==> src/rtl/apb_sanity_bist.sv <==
// rtl/apb_sanity_bist.sv - APB master running a self-checking write-then-read sanity sequence
// Writes seed+i to BASE_ADDR+i*ADDR_STRIDE, reads back with index wrap, counts errors.
module apb_sanity_bist #(
   parameter int ADDR_WIDTH  = 8,
   parameter int DATA_WIDTH  = 32,
   parameter int CNT_WIDTH   = 8,
   parameter int BASE_ADDR   = 0,
   parameter int ADDR_STRIDE = 4,
   parameter int TIMEOUT     = 16
) (
   input  logic                  PCLK,
   input  logic                  PRESETn,
   input  logic                  start,
   input  logic [CNT_WIDTH-1:0]  wr_count,
   input  logic [CNT_WIDTH-1:0]  rd_count,
   input  logic [DATA_WIDTH-1:0] seed,
   output logic                  PSEL,
   output logic                  PENABLE,
   output logic                  PWRITE,
   output logic [ADDR_WIDTH-1:0] PADDR,
   output logic [DATA_WIDTH-1:0] PWDATA,
   input  logic [DATA_WIDTH-1:0] PRDATA,
   input  logic                  PREADY,
   input  logic                  PSLVERR,
   output logic                  busy,
   output logic                  done,
   output logic                  pass,
   output logic                  timeout,
   output logic [CNT_WIDTH-1:0]  pkt_count,
   output logic [CNT_WIDTH-1:0]  err_count
);

   localparam logic [1:0] S_IDLE   = 2'd0;
   localparam logic [1:0] S_SETUP  = 2'd1;
   localparam logic [1:0] S_ACCESS = 2'd2;
   localparam logic [1:0] S_DONE   = 2'd3;

   localparam int WAIT_W = $clog2(TIMEOUT + 1);
   localparam logic [ADDR_WIDTH-1:0] BASE_A   = ADDR_WIDTH'(BASE_ADDR);
   localparam logic [ADDR_WIDTH-1:0] STRIDE_A = ADDR_WIDTH'(ADDR_STRIDE);
   localparam logic [CNT_WIDTH-1:0]  CNT_ONE  = CNT_WIDTH'(1);

   logic [1:0]            state_q,   state_d;
   logic [CNT_WIDTH-1:0]  wr_cnt_q,  wr_cnt_d;
   logic [CNT_WIDTH-1:0]  rd_cnt_q,  rd_cnt_d;
   logic [DATA_WIDTH-1:0] seed_q,    seed_d;
   logic [CNT_WIDTH-1:0]  idx_q,     idx_d;
   logic [CNT_WIDTH-1:0]  rd_num_q,  rd_num_d;
   logic                  phase_rd_q, phase_rd_d;
   logic [WAIT_W-1:0]     wait_q,    wait_d;
   logic                  psel_q,    psel_d;
   logic                  penable_q, penable_d;
   logic                  pwrite_q,  pwrite_d;
   logic [ADDR_WIDTH-1:0] paddr_q,   paddr_d;
   logic [DATA_WIDTH-1:0] pwdata_q,  pwdata_d;
   logic                  busy_q,    busy_d;
   logic                  done_q,    done_d;
   logic                  pass_q,    pass_d;
   logic                  timeout_q, timeout_d;
   logic [CNT_WIDTH-1:0]  pkt_q,     pkt_d;
   logic [CNT_WIDTH-1:0]  err_q,     err_d;

   logic [CNT_WIDTH-1:0]  nxt_idx;
   logic                  nxt_rd;
   logic                  last_xfer;
   logic                  rd_bad;
   logic [CNT_WIDTH-1:0]  wr_last;
   logic [CNT_WIDTH-1:0]  rd_last;

   function automatic logic [ADDR_WIDTH-1:0] addr_of(input logic [CNT_WIDTH-1:0] i);
      return BASE_A + STRIDE_A * ADDR_WIDTH'(i);
   endfunction

   function automatic logic [DATA_WIDTH-1:0] data_of(input logic [DATA_WIDTH-1:0] s,
                                                     input logic [CNT_WIDTH-1:0]  i);
      return s + DATA_WIDTH'(i);
   endfunction

   function automatic logic [CNT_WIDTH-1:0] sat_inc(input logic [CNT_WIDTH-1:0] c);
      return (c == '1) ? c : c + CNT_ONE;
   endfunction

   assign wr_last = wr_cnt_q - CNT_ONE;
   assign rd_last = rd_cnt_q - CNT_ONE;

   always_comb begin
      state_d    = state_q;
      wr_cnt_d   = wr_cnt_q;
      rd_cnt_d   = rd_cnt_q;
      seed_d     = seed_q;
      idx_d      = idx_q;
      rd_num_d   = rd_num_q;
      phase_rd_d = phase_rd_q;
      wait_d     = wait_q;
      psel_d     = psel_q;
      penable_d  = penable_q;
      pwrite_d   = pwrite_q;
      paddr_d    = paddr_q;
      pwdata_d   = pwdata_q;
      busy_d     = busy_q;
      done_d     = 1'b0;
      pass_d     = pass_q;
      timeout_d  = timeout_q;
      pkt_d      = pkt_q;
      err_d      = err_q;
      nxt_idx    = '0;
      nxt_rd     = 1'b0;
      last_xfer  = 1'b0;
      rd_bad     = 1'b0;

      case (state_q)
         S_IDLE: begin
            if (start) begin
               wr_cnt_d   = wr_count;
               rd_cnt_d   = rd_count;
               seed_d     = seed;
               pkt_d      = '0;
               err_d      = '0;
               pass_d     = 1'b0;
               timeout_d  = 1'b0;
               busy_d     = 1'b1;
               idx_d      = '0;
               rd_num_d   = '0;
               wait_d     = '0;
               if (wr_count == '0 && rd_count == '0) begin
                  state_d = S_DONE;
               end else begin
                  state_d    = S_SETUP;
                  phase_rd_d = (wr_count == '0);
                  psel_d     = 1'b1;
                  penable_d  = 1'b0;
                  pwrite_d   = (wr_count != '0);
                  paddr_d    = addr_of('0);
                  if (wr_count != '0) pwdata_d = seed;
               end
            end
         end
         S_SETUP: begin
            state_d   = S_ACCESS;
            penable_d = 1'b1;
            wait_d    = '0;
         end
         S_ACCESS: begin
            if (PREADY) begin
               pkt_d  = sat_inc(pkt_q);
               // Reads are only checked when this run wrote the locations first.
               rd_bad = phase_rd_q && (wr_cnt_q != '0) && (PRDATA != data_of(seed_q, idx_q));
               if (PSLVERR || rd_bad) err_d = sat_inc(err_q);
               if (!phase_rd_q && idx_q != wr_last) begin
                  nxt_idx = idx_q + CNT_ONE;
               end else if (!phase_rd_q) begin
                  nxt_rd    = 1'b1;
                  last_xfer = (rd_cnt_q == '0);
                  rd_num_d  = '0;
               end else begin
                  nxt_rd    = 1'b1;
                  last_xfer = (rd_num_q == rd_last);
                  rd_num_d  = rd_num_q + CNT_ONE;
                  nxt_idx   = (wr_cnt_q == '0 || idx_q == wr_last) ? '0 : idx_q + CNT_ONE;
               end
               if (last_xfer) begin
                  state_d   = S_DONE;
                  psel_d    = 1'b0;
                  penable_d = 1'b0;
               end else begin
                  state_d    = S_SETUP;
                  penable_d  = 1'b0;
                  idx_d      = nxt_idx;
                  phase_rd_d = nxt_rd;
                  paddr_d    = addr_of(nxt_idx);
                  pwrite_d   = !nxt_rd;
                  if (!nxt_rd) pwdata_d = data_of(seed_q, nxt_idx);
               end
            end else if (wait_q == WAIT_W'(TIMEOUT)) begin
               timeout_d = 1'b1;
               psel_d    = 1'b0;
               penable_d = 1'b0;
               state_d   = S_DONE;
            end else begin
               wait_d = wait_q + WAIT_W'(1);
            end
         end
         default: begin
            done_d  = 1'b1;
            busy_d  = 1'b0;
            pass_d  = (err_q == '0) && !timeout_q;
            state_d = S_IDLE;
         end
      endcase
   end

   always_ff @(posedge PCLK or negedge PRESETn) begin
      if (!PRESETn) begin
         state_q    <= S_IDLE;
         wr_cnt_q   <= '0;
         rd_cnt_q   <= '0;
         seed_q     <= '0;
         idx_q      <= '0;
         rd_num_q   <= '0;
         phase_rd_q <= 1'b0;
         wait_q     <= '0;
         psel_q     <= 1'b0;
         penable_q  <= 1'b0;
         pwrite_q   <= 1'b0;
         paddr_q    <= '0;
         pwdata_q   <= '0;
         busy_q     <= 1'b0;
         done_q     <= 1'b0;
         pass_q     <= 1'b0;
         timeout_q  <= 1'b0;
         pkt_q      <= '0;
         err_q      <= '0;
      end else begin
         state_q    <= state_d;
         wr_cnt_q   <= wr_cnt_d;
         rd_cnt_q   <= rd_cnt_d;
         seed_q     <= seed_d;
         idx_q      <= idx_d;
         rd_num_q   <= rd_num_d;
         phase_rd_q <= phase_rd_d;
         wait_q     <= wait_d;
         psel_q     <= psel_d;
         penable_q  <= penable_d;
         pwrite_q   <= pwrite_d;
         paddr_q    <= paddr_d;
         pwdata_q   <= pwdata_d;
         busy_q     <= busy_d;
         done_q     <= done_d;
         pass_q     <= pass_d;
         timeout_q  <= timeout_d;
         pkt_q      <= pkt_d;
         err_q      <= err_d;
      end
   end

   assign PSEL      = psel_q;
   assign PENABLE   = penable_q;
   assign PWRITE    = pwrite_q;
   assign PADDR     = paddr_q;
   assign PWDATA    = pwdata_q;
   assign busy      = busy_q;
   assign done      = done_q;
   assign pass      = pass_q;
   assign timeout   = timeout_q;
   assign pkt_count = pkt_q;
   assign err_count = err_q;

endmodule

==> config.mk <==
export PLATFORM = asap7
export DESIGN_NAME = apb_sanity_bist
export DESIGN_NICKNAME = d
export VERILOG_FILES = /design/src/rtl/apb_sanity_bist.sv
export SDC_FILE = /design/constraint.sdc
export NUM_CORES = 1
export LEC_CHECK = 0
export BUFFER_PORTS_ARGS = -buffer_cell BUFx3_ASAP7_75t_R
export CORE_ASPECT_RATIO = 1.25
export CORE_MARGIN = 1.5
export CORE_UTILIZATION = 50
export CORNER = BC
export DETAILED_ROUTE_END_ITERATION = 10
export PLACE_DENSITY = 0.72
export SLEW_MARGIN = 30
export SYNTH_ARGS = -nofsm -noshare
export SYNTH_HDL_FRONTEND = slang
export SYNTH_SLANG_ARGS = --single-unit
==> constraint.sdc <==
# times in ps, capacitances in fF
create_clock -name PCLK -period 551 [get_ports PCLK]
set_input_delay 110.2 -clock PCLK [delete_from_list [all_inputs] [get_ports PCLK]]
set_output_delay 110.2 -clock PCLK [all_outputs]
set_load 0.5 [all_outputs]
After elaboration in Yosys (flattened, before gate mapping). Index checks and enable logic that the tools add are counted.

$add $sub $neg: 9. Eq/ne operators: 24. Muxes and demuxes: 77. Bitwise operators: 1. Reduce and logical (&&, ||, !) cells: 35.

Operator list (count): $mux 32 (6); $mux 8 (20); $pmux 8 s2 (5); $add 32x8->32 (2); $pmux 32 s2 (1); $logic_not 8->1 (5); $add 8x1->8 const B (4); $ne 32x32->1 (1); $mux 1 (28); $ne 2x2->1 const B (13); $reduce_and 4->1 (6); $eq 8x8->1 (2); $eq 8x8->1 const B (2); $reduce_bool 8->1 (2); $sub 8x1->8 const B (2); $mux 5 (3); $pmux 5 s3 (1); $reduce_and 5->1 (3); $pmux 1 s2 (6); $mux 2 (5); $ne 8x8->1 (1); $reduce_and 7->1 (1); $ne 3x3->1 const B (2); $pmux 2 s3 (1); other kinds (15) (24).

Register bits after elaboration: 135. Input bits: 85. Output and inout port bits: 63.

Depth between registers and ports, before layout. Gate-level depths: netlist of the first run.

Depth after elaboration: 13. Gate-level depth with buffers: 19.

Worst setup path before layout of the first run. OpenSTA, ideal clock, no wires.

Kind: register to register. Start: reg wr_cnt_q[1]. End: reg pwdata_q[24], in the netlist PWDATA[24]. Setup time: 14.8 ps. Arrival time: 412.9 ps. Setup slack: 123.4 ps. Cell stages (with the launch flop): 19. Buffers on the path: 3. Period minus slack after synthesis: 427.6 ps. Path through: DFFASRHQNx1 -> AND4x1 -> AND3x2 -> OAI21x1 -> AO21x2 -> OA21x2 -> BUFx4f -> NAND2x1 -> FAx1 -> AND2x2 -> MAJx2 -> OA21x2 -> OA211x2 -> OA21x2 -> BUFx4f -> BUFx6f -> AND2x2 -> XNOR2x2 -> OA211x2.

Cells in the longest elaborated chain, start to end: 13. Elaborated cells on any way between the ends: 25.

RTL lines: start: declaration (RTL line 44) `logic [CNT_WIDTH-1:0] wr_cnt_q, wr_cnt_d;`; start signal: assignment (RTL line 215) `wr_cnt_q <= wr_cnt_d;`; $sub 8x1->8 (RTL line 83) `assign wr_last = wr_cnt_q - CNT_ONE;`; $eq 8x8->1 (RTL line 159) `nxt_idx = (wr_cnt_q == '0 || idx_q == wr_last) ? '0 : idx_q + CNT_ONE;`; $logic_or 1x1->1 (RTL line 159); $mux 8 (RTL line 159); $mux 8 (RTL line 151) `end else if (!phase_rd_q) begin`; $mux 8 (RTL line 149) `if (!phase_rd_q && idx_q != wr_last) begin`; $mux 8 (RTL line 144) `if (PREADY) begin`; $mux 8 (RTL line 111) `case (state_q)`; $add 32x8->32 (RTL line 76) `return s + DATA_WIDTH'(i);`; $mux 32 (RTL line 172) `if (!nxt_rd) pwdata_d = data_of(seed_q, nxt_idx);`; $mux 32 (RTL line 161) `if (last_xfer) begin`; $mux 32 (RTL line 144); $pmux 32 s2 (RTL line 111); end signal: assignment (RTL line 226) `pwdata_q <= pwdata_d;`; end: declaration (RTL line 55) `logic [DATA_WIDTH-1:0] pwdata_q, pwdata_d;`.

Parallel ways exist; a longest one is shown, timed or not. The select of a mux whose other input is x is not followed. A chain may end at the register's enable or synchronous reset.

Final worst setup path of the first run.
Start: reg idx_q[0]. End: reg err_q[4], in the netlist err_count[4].

Cells in the longest elaborated chain, start to end: 6.

RTL lines: start: declaration (RTL line 47) `logic [CNT_WIDTH-1:0] idx_q, idx_d;`; start signal: assignment (RTL line 218) `idx_q <= idx_d;`; $add 32x8->32 (RTL line 76); $ne 32x32->1 (RTL line 147) `rd_bad = phase_rd_q && (wr_cnt_q != '0) && (PRDATA != data_of(seed_q, idx_q));`; $logic_and 1x1->1 (RTL line 147); $logic_or 1x1->1 (RTL line 148) `if (PSLVERR || rd_bad) err_d = sat_inc(err_q);`; $ne 2x2->1 (no line); $reduce_and 5->1 (no line); end signal: assignment (RTL line 232) `err_q <= err_d;`; end: declaration (RTL line 61) `logic [CNT_WIDTH-1:0] err_q, err_d;`.

No other way between the ends.

==> results.py, run 1 <==
metrics = {
    "sta": {
        "worst_slack_ps": 80.9,
        "layout_min_cycle_time_ps": 470,
        "finalCritPeriodShare_pct": 85.3,
        "tns_ps": 0,
        "rsz0062_at_grt": "false",
        "maxSlewHeadroom_pct": 50.6,
        "worst_pin_slew_ps": 158,
        "setup_violations": 0,
        "drv_slew": 0,
        "max_freq_mhz": 2130,
        "hold_violations": 0,
        "skew_ps": 4.60,
    },
    "place": {
        "dpl_cell_area_um2": 161,
        "place_ws_ps": 89.1,
        "gp_congestion": 0.600,
        "port_buffers": 145,
        "hpwl_mm": 2.65,
    },
    "power": {
        "power_density_nw_per_um2": 15000,
        "vdd_ir_drop_max_mv": 4.40,
        "p_leak_nw": 93.2,
    },
    "yosys": {
        "synthFlopType": "DFFASRHQNx1",
        "synth_top_area_share_pct": 35.0,
        "postSynthCellCount": 1066,
        "synthDistinctLibCells": 48,
        "syn_area_um2": 144,
        "ys_ff_latch": 133,
        "synth_area_per_cell_um2": 0.135,
        "synthArstFlopShare_pct": 100,
        "synth_area_leaders": "DFFASRHQNx1 (35%), XNOR2x2 (8.5%), AO21x1 (7.7%)",
        "synth_top_area_cell": "DFFASRHQNx1",
        "seq_area_frac_synth_pct": 35.0,
        "yosys_warnings": 1,
    },
    "clocking": {
        "cts.sink_count": 133,
        "cts_hold_buf": 0,
        "cts_tree": "done",
        "cts_setup_buffers": 0,
        "cts_buffers": 17,
        "clock-root-buffer": "BUFx4",
        "clock_path_buffers": 2,
        "worstSkewPairLatency_ps": 64,
        "ctsResizeCount": 0,
        "htreeDepth": 4,
        "clk_pin_slew_worst_paths_ps": 13,
    },
    "setup_path": {
        "cpMostUsedCell": "OR4x1",
        "timing.rr.start": "idx_q[0]",
        "cp.arrival_ps": 518,
        "cpPeakStageDelay_ps": 76,
        "crit_required_ps": 599,
        "path_cells": "NOR2x1 -> FAx1 -> MAJx2 -> AO221x2 -> AOI211x1 -> NAND2x1 -> NOR3x1 -> OR5x1 -> OR4x1 -> OR4x1 -> OA211x2 -> NOR2x2 -> AO221x1",
        "r2r_slack_ps": 81,
        "crit_buf_inv": 0,
        "crit_path_max_fanout": 12,
        "reg2reg_depth": 13,
        "cpMaxStageDelayCell": "DFFASRHQNx1",
        "crit_type": "flop to flop",
        "startpoint_type": "flop",
        "crit_family": "simple AND/OR/NAND/NOR gates",
        "end_kind": "flop",
        "reg2reg_to": "err_count[4]",
    },
    "routing": {
        "vias": 10808,
        "ant_nets": 0,
        "drc": 0,
        "routed_via_density": 7.46,
        "dr.pass1.iters": 4,
        "drt-total-wl_mm": 3.43,
        "drt_iter0_markers": 284,
        "post_drt_wl_per_cell_um": 2.37,
    },
    "global_routing": {
        "grt_usage_pct": 10.3,
        "grt_pass1_wl_mm": 5.26,
        "grt_overflow": 0,
        "grt_pass1_vias": 9775,
        "grt_max_degree": 80,
    },
    "layout": {
        "area_growth_syn_to_layout_pct": 15.9,
        "insertedDiodeCount": 0,
        "nets": 1385,
        "stdcell_area_um2": 167,
        "layout-drive-gt1-share_pct": 35.3,
    },
    "floorplan": {
        "row_count": 69,
        "die_h_um": 22.0,
        "start_util_pct": 51.1,
        "die_area_um2": 399,
        "dieWidth_um": 18.2,
        "ios": 148,
        "core_um2": 282,
    },
    "status": {
        "status": "finished, final reports clean",
    },
    "flow_run": {
        "maxCapViolations": 0,
    },
    "hold_path": {
        "min_path_type": "input port to asynchronous set/reset pin",
    },
}
-- synthesized netlist by cell type (5+ instances only) --
cell type,instances
AND4x1,16
AND3x1,37
NOR3x1,9
BUFx6f,13
OR2x2,21
AOI21x1,12
OA21x2,46
XOR2x2,32
DFFASRHQNx1,133
AO32x1,5
OR3x1,57
AND2x2,44
NOR2x1,75
AO221x1,12
OAI21x1,34
MAJx2,6
NAND2x1,27
XNOR2x1,5
INVx1,104
OR4x1,32
BUFx2,54
OA211x2,34
AO21x1,127
XNOR2x2,76
OR5x1,9
-- layer usage --
| metal | wire length, um | track usage (%) | part of all wire (%) | vias to the layer above |
|---|---|---|---|---|
| M1 | - | - | - | 3977 |
| M2 | 1190 | 22.8 | 35 | 5995 |
| M3 | 1750 | 22.0 | 51 | 728 |
| M4 | 362 | 2.41 | 11 | 108 |
| M5 | 120 | 2.94 | 3.5 | 0 |
| M6 | 0 | 0 | 0 | 0 |
| M7 | 0 | 0 | 0 | - |
-- metrics by stage --
step	hold WS [ps]	cells	util, %	total power [mW]
2_1_floorplan	37.0	1199	-	1.92
3_3_place_gp	38.0	1415	57.0	2.10
3_5_place_dp	38.5	1415	57.0	2.11
4_1_cts	38.8	1446	59.0	2.51
5_1_grt	33.9	1448	59.2	2.59
6_report	37.1	1448	59.2	2.51
-- flip-flops by register name, indices dropped and copies added (netlist names) --
| name | count |
|---|---|
| PSEL | 1 |
| PADDR | 6 |
| rd_cnt_q | 8 |
| timeout | 1 |
| idx_q | 8 |
| PWRITE | 1 |
| phase_rd_q | 1 |
| wait_q | 5 |
| PENABLE | 1 |
| err_count | 8 |
| pass | 1 |
| PWDATA | 32 |
| busy | 1 |
| state_q | 2 |
| wr_cnt_q | 8 |
| rd_num_q | 8 |
| done | 1 |
| pkt_count | 8 |
| seed_q | 32 |
-- how the worst max path moves through the flow --
stage,cells past startpoint,to,slack [ps],start
after floorplan,18,PWDATA[24],123,wr_cnt_q[1]
after global placement,13,err_count[4],99,idx_q[0]
after detailed placement,13,err_count[4],89,idx_q[0]
after CTS,13,err_count[4],85,idx_q[0]
after global routing,13,err_count[4],66,idx_q[0]
final,13,err_count[4],81,idx_q[0]
-- where the power goes --
part           internal, mW  switching [mW]  total, mW
Combinational         0.747           0.598       1.35
Sequential            0.546           0.224      0.770
Clock                 0.222           0.172      0.395
-- cell families (layout without fill, tap and decap cells) --
logic type	after synthesis	after routing	share of synthesized area, %
AOI/OAI and AO/OA	291	291	21.4
xor gates and xnor gates	113	113	12.6
adders and majority gates	8	8	0.830
buffers and inverters	178	289	7.69
DFF	133	133	35.0
other	2	135	0.0607
and+or+nand+nor	341	341	22.4
-- placed cells by master, fill, tap and decap left out, drive strengths merged, types with 4 or more instances in the layout --
cell	netlist	layout
OA21	46	46
AO22	4	4
NOR3	9	9
AO221	13	13
NOR2	76	76
OR4	32	32
MAJ	6	6
AO21	129	129
AOI21	12	12
TIEHI	1	133
AO32	6	6
INV	104	113
NAND2	27	27
OA211	34	34
AND4	16	16
XNOR2	81	81
OAI21	34	34
NAND3	4	4
BUF	74	174
OR2	23	23
OR3	58	58
DFFASRHQN	133	133
XOR2	32	32
AND2	45	45
AND3	39	39
OR5	9	9
-- cell type report --
cell class / instances / area [um2]
Sequential cell: 133 / 50.4
Inverter: 104 / 4.55
Clock buffer: 20 / 4.07
Tie cell: 135 / 5.90
Timing Repair Buffer: 154 / 14.0
Clock inverter: 11 / 1.49
Fill cell: 1556 / 115
Multi-Input combinational cell: 753 / 82.4
Tap cell: 138 / 4.02
(Power assumes the default switching activity.)
==> run 2: changes to the inputs <==
--- a/config.mk
+++ b/config.mk
@@ -11,8 +11,9 @@
 export CORE_UTILIZATION = 50
 export CORNER = BC
 export DETAILED_ROUTE_END_ITERATION = 10
-export PLACE_DENSITY = 0.72
-export SLEW_MARGIN = 30
+export PLACE_DENSITY = 0.73
+export SLEW_MARGIN = 20
 export SYNTH_ARGS = -nofsm -noshare
 export SYNTH_HDL_FRONTEND = slang
 export SYNTH_SLANG_ARGS = --single-unit
+export TNS_END_PERCENT = 20
==> results.py, run 2 (synthesized netlist as in run 1, its figures left out) <==
metrics = {
    "global_routing": {
        "grt_pass1_vias": 9818,
        "grt_pass1_wl_mm": 5.25,
        "grt_overflow": 0,
        "grt_max_degree": 93,
        "grt_usage_pct": 10.3,
    },
    "sta": {
        "setup_violations": 0,
        "skew_ps": 5.32,
        "max_freq_mhz": 2120,
        "layout_min_cycle_time_ps": 472,
        "maxSlewHeadroom_pct": 37.2,
        "finalCritPeriodShare_pct": 85.7,
        "hold_violations": 0,
        "holdWs_ps": 38.4,
        "worst_slack_ps": 78.7,
        "worst_pin_slew_ps": 201,
        "drv_slew": 0,
        "tns_ps": 0,
        "rsz0062_at_grt": "false",
    },
    "power": {
        "p_leak_nw": 92.8,
        "combPwrFrac_pct": 54.2,
        "p_int_mw": 1.50,
        "clkPwrFrac_pct": 15.1,
        "vdd_ir_drop_max_mv": 4.27,
        "pwr-share-seq_pct": 30.7,
        "switching_share_pct": 40.1,
        "power_density_nw_per_um2": 15000,
        "p_switching_mw": 1.00,
    },
    "routing": {
        "drc": 0,
        "ant_nets": 0,
        "drt-total-wl_mm": 3.45,
        "post_drt_wl_per_cell_um": 2.38,
        "drt_iter0_markers": 263,
        "vias": 10692,
        "routed_via_density": 7.38,
        "dr.pass1.iters": 4,
    },
    "setup_path": {
        "crit_required_ps": 598,
        "startpoint_type": "flop",
        "crit_type": "flop to flop",
        "end_kind": "flop",
        "cp.arrival_ps": 520,
        "crit_path_max_fanout": 12,
    },
    "clocking": {
        "cts_setup_buffers": 0,
        "cts_tree": "done",
        "cts_buffers": 17,
        "clock_path_buffers": 2,
        "ctsResizeCount": 0,
        "clk_pin_slew_worst_paths_ps": 13,
        "clock-root-buffer": "BUFx4",
        "cts.sink_count": 133,
        "cts_hold_buf": 0,
        "htreeDepth": 4,
        "worstSkewPairLatency_ps": 65,
    },
    "flow_run": {
        "maxCapViolations": 0,
    },
    "layout": {
        "area_growth_syn_to_layout_pct": 15.8,
        "fill_cells": 1591,
        "regArea_um2": 50.4,
        "final_common_cell": "BUFx3",
        "insertedDiodeCount": 0,
        "multiInputGateArea_um2": 82.4,
        "nets": 1384,
        "fin_util_pct": 59.2,
        "layout-drive-gt1-share_pct": 35.3,
        "layout_common_cells": "BUFx3 (149), DFFASRHQNx1 (133), TIEHIx1 (133)",
    },
    "floorplan": {
        "dieWidth_um": 18.2,
        "die_area_um2": 399,
        "die_h_um": 22.0,
        "core_um2": 282,
        "ios": 148,
        "start_util_pct": 51.1,
        "row_count": 69,
    },
    "place": {
        "place_ws_ps": 90.1,
        "gp_congestion": 0.602,
        "hpwl_mm": 2.67,
        "port_buffers": 145,
    },
    "hold_path": {
        "min_path_type": "flop to flop",
    },
    "status": {
        "status": "finished, final reports clean",
    },
}
==> run 2: cell count changes in the layout (fill, tap and decap cells not counted) <==
cell          delta
BUFx16f          -1
INVx5            +2
BUFx12           -3
BUFx3            -2
BUFx6f           +2
CKINVDCx6p67     +1
BUFx8            +1
==> run 2: per-stage QoR <==
step                cells  power [mW]  area (um2)
global route         1448        2.58         167
detailed placement   1415        2.12         161
global placement     1415        2.11         161
finish               1448        2.50         167
floorplan            1199        1.92         150
CTS                  1447        2.50         166
==> run 2: final cells by class <==
cell class,instances,share of cell area [%]
multi-input cells,753,49.4
flip-flops and latches,133,30.2
repair buffers,153,8.27
tie cells,135,3.54
inverters,104,2.73
well taps,138,2.41
clock buffers,18,2.13
clock inverters,14,1.22
==> run 2: routing by layer <==
metal  global-route usage (%)  wire (um)  part of all wire [%]  vias to the layer above
M5                       2.68        108                   3.1                        0
M3                       22.4       1810                    52                      637
M1                          -          -                     -                     3978
M4                       2.31        302                   8.8                       97
M7                          0          0                     0                        -
M2                       22.5       1230                    36                     5980
M6                          0          0                     0                        0
==> run 2: path summary, 6_finish.rpt <==
path | from | end | slack [ps] | cells past startpoint
min in group asynchronous | PRESETn | rd_cnt_q[4] | 51 | 1
worst min-delay path | PADDR[6] | PADDR[6] | 38 | 1
worst min register to register | PADDR[6] | PADDR[6] | 38 | 1
max in group asynchronous | PRESETn | PWDATA[18] | 414 | 2
worst max-delay path | idx_q[0] | err_count[2] | 79 | 13
worst max register to register | idx_q[0] | err_count[2] | 79 | 13
==> run 2: power groups by stage <==
stage          registers [mW]  logic (mW)  clock network (mW)
6_report                0.769        1.35               0.378
5_1_grt                 0.780        1.41               0.393
4_1_cts                 0.767        1.35               0.380
3_5_place_dp            0.774        1.35                   0
3_3_place_gp            0.772        1.34                   0
2_1_floorplan           0.659        1.26                   0
==> run 2: critical path, stage by stage (launching register included) <==
cell and delay [ps]:
DFFASRHQNx1 76, NOR2x1 24, FAx1 29, MAJx2 24, AO221x2 24, AOI211x1 48, NAND2x1 40, NOR3x1 17
OR5x1 32, OR4x1 27, OR4x1 30, OA211x2 36, NOR2x2 18, AO32x1 25
==> run 3: changes to the inputs <==
--- a/config.mk
+++ b/config.mk
@@ -12,6 +12,7 @@
 export CORNER = BC
 export DETAILED_ROUTE_END_ITERATION = 10
 export PLACE_DENSITY = 0.73
+export SKIP_CTS_REPAIR_TIMING = 1
 export SLEW_MARGIN = 20
 export SYNTH_ARGS = -nofsm -noshare
 export SYNTH_HDL_FRONTEND = slang
==> constraint.sdc (replaced) <==
# times in ps, capacitances in fF
create_clock -name PCLK -period 530 [get_ports PCLK]
set_input_delay 106 -clock PCLK [delete_from_list [all_inputs] [get_ports PCLK]]
set_output_delay 106 -clock PCLK [all_outputs]
set_load 0.5 [all_outputs]
==> results.py, run 3 (synthesized netlist as in run 1, its figures left out) <==
metrics = {
    "floorplan": {
        "die_h_um": 22.0,
        "ios": 148,
        "row_count": 69,
        "start_util_pct": 51.1,
        "core_um2": 282,
        "die_area_um2": 399,
        "dieWidth_um": 18.2,
    },
    "power": {
        "power_density_nw_per_um2": 15700,
        "vdd_ir_drop_max_mv": 5.77,
        "total_power_mw": 2.62,
        "p_leak_nw": 93.0,
    },
    "clocking": {
        "cts_tree": "done",
        "cts.sink_count": 133,
        "htreeDepth": 4,
        "cts_buffers": 17,
        "clk_pin_slew_worst_paths_ps": 11,
        "clock_path_buffers": 2,
        "clock-root-buffer": "BUFx4",
        "worstSkewPairLatency_ps": 64,
    },
    "setup_path": {
        "crit_type": "flop to flop",
        "crit_start": "idx_q[3]",
        "startpoint_type": "flop",
        "r2r_slack_ps": 69,
        "end_kind": "flop",
        "cp.arrival_ps": 508,
        "crit_path_max_fanout": 19,
        "crit_required_ps": 577,
        "timing.rr.start": "idx_q[3]",
    },
    "sta": {
        "hold_violations": 0,
        "maxSlewHeadroom_pct": 33.7,
        "layout_min_cycle_time_ps": 461,
        "worst_pin_slew_ps": 212,
        "drv_slew": 0,
        "tns_ps": 0,
        "max_freq_mhz": 2170,
        "setup_violations": 0,
        "finalCritPeriodShare_pct": 86.9,
        "rsz0062_at_grt": "false",
        "skew_ps": 4.49,
    },
    "place": {
        "dpl_cell_area_um2": 161,
        "hpwl_mm": 2.65,
        "port_buffers": 145,
        "placedCellCount": 1416,
        "gp_congestion": 0.599,
    },
    "routing": {
        "routed_via_density": 7.40,
        "drc": 0,
        "ant_nets": 0,
        "dr.pass1.iters": 4,
        "drt-total-wl_mm": 3.39,
        "drt_iter0_markers": 269,
        "vias": 10709,
        "post_drt_wl_per_cell_um": 2.34,
    },
    "global_routing": {
        "grt_max_degree": 54,
        "grt_pass1_wl_mm": 5.18,
        "grt_usage_pct": 10.2,
        "grt_overflow": 0,
        "grt_pass1_vias": 9814,
    },
    "layout": {
        "stdcell_count": 1448,
        "fin_util_pct": 59.1,
        "layout_common_cells": "BUFx3 (151), DFFASRHQNx1 (133), TIEHIx1 (133)",
        "insertedDiodeCount": 0,
        "layout-drive-gt1-share_pct": 35.3,
        "area_growth_syn_to_layout_pct": 15.6,
        "final_common_cell": "BUFx3",
        "nets": 1384,
        "stdcell_area_um2": 166,
    },
    "flow_run": {
        "maxCapViolations": 0,
    },
    "hold_path": {
        "min_path_type": "flop to flop",
        "min_from": "PADDR[5]",
    },
    "status": {
        "status": "finished, final reports clean",
    },
}
==> run 3: changes by cell type in the layout (fill, tap and decap cells not counted), sizes merged <==
cell | before | now
BUF | 171 | 175
CKINVDC | 3 | 1
INV | 115 | 113
==> run 3: final cells by class <==
| type | count | area, um2 |
|---|---|---|
| Clock buffer | 22 | 4.37 |
| Sequential cell | 133 | 50.4 |
| Timing Repair Buffer | 153 | 13.5 |
| Fill cell | 1545 | 115 |
| Tap cell | 138 | 4.02 |
| Multi-Input combinational cell | 753 | 82.4 |
| Clock inverter | 10 | 1.21 |
| Inverter | 104 | 4.55 |
| Tie cell | 135 | 5.90 |
==> run 3: layer usage <==
layer,part of all wire [%],vias to the layer above,global-route usage [%],wire [um]
M1,-,3980,-,-
M2,36,5939,22.1,1210
M3,51,686,21.9,1740
M4,9.5,104,2.24,321
M5,3.8,0,3.16,129
M6,0,0,0,0
M7,0,-,0,0
==> run 3: worst max-delay path, stage by stage, from the launching register on <==
cell and delay, ps:
DFFASRHQNx1 66, XOR2x2 36, XNOR2x2 24, AND2x2 17, NAND2x1 22, OAI21x1 27
OR3x1 31, FAx1 30, AND2x2 20, MAJx2 16, OA21x2 18, OA211x2 21
OA21x2 36, AND3x1 30, XNOR2x2 23, OA211x2 18
==> run 3: path summary, 6_finish.rpt <==
kind                               endpoint  cells past startpoint
worst max-delay path             PWDATA[17]                     15
max in group asynchronous        PWDATA[26]                      2
worst min register to register     PADDR[5]                      1
worst max register to register   PWDATA[17]                     15
worst min-delay path               PADDR[5]                      1
min in group asynchronous       rd_cnt_q[7]                      1
==> run 3: where the power goes <==
part | internal, mW | switching (mW)
logic | 0.779 | 0.619
clock network | 0.245 | 0.175
registers | 0.568 | 0.232
==> run 3: metrics by stage <==
| stage | hold slack [ps] | setup slack [ps] |
|---|---|---|
| finish | 38.0 | 69.4 |
| global route | 38.9 | 55.6 |
| CTS | 38.4 | 72.7 |
| detailed placement | 38.2 | 78.2 |
| global placement | 38.4 | 83.7 |
| floorplan | 37.0 | 102 |
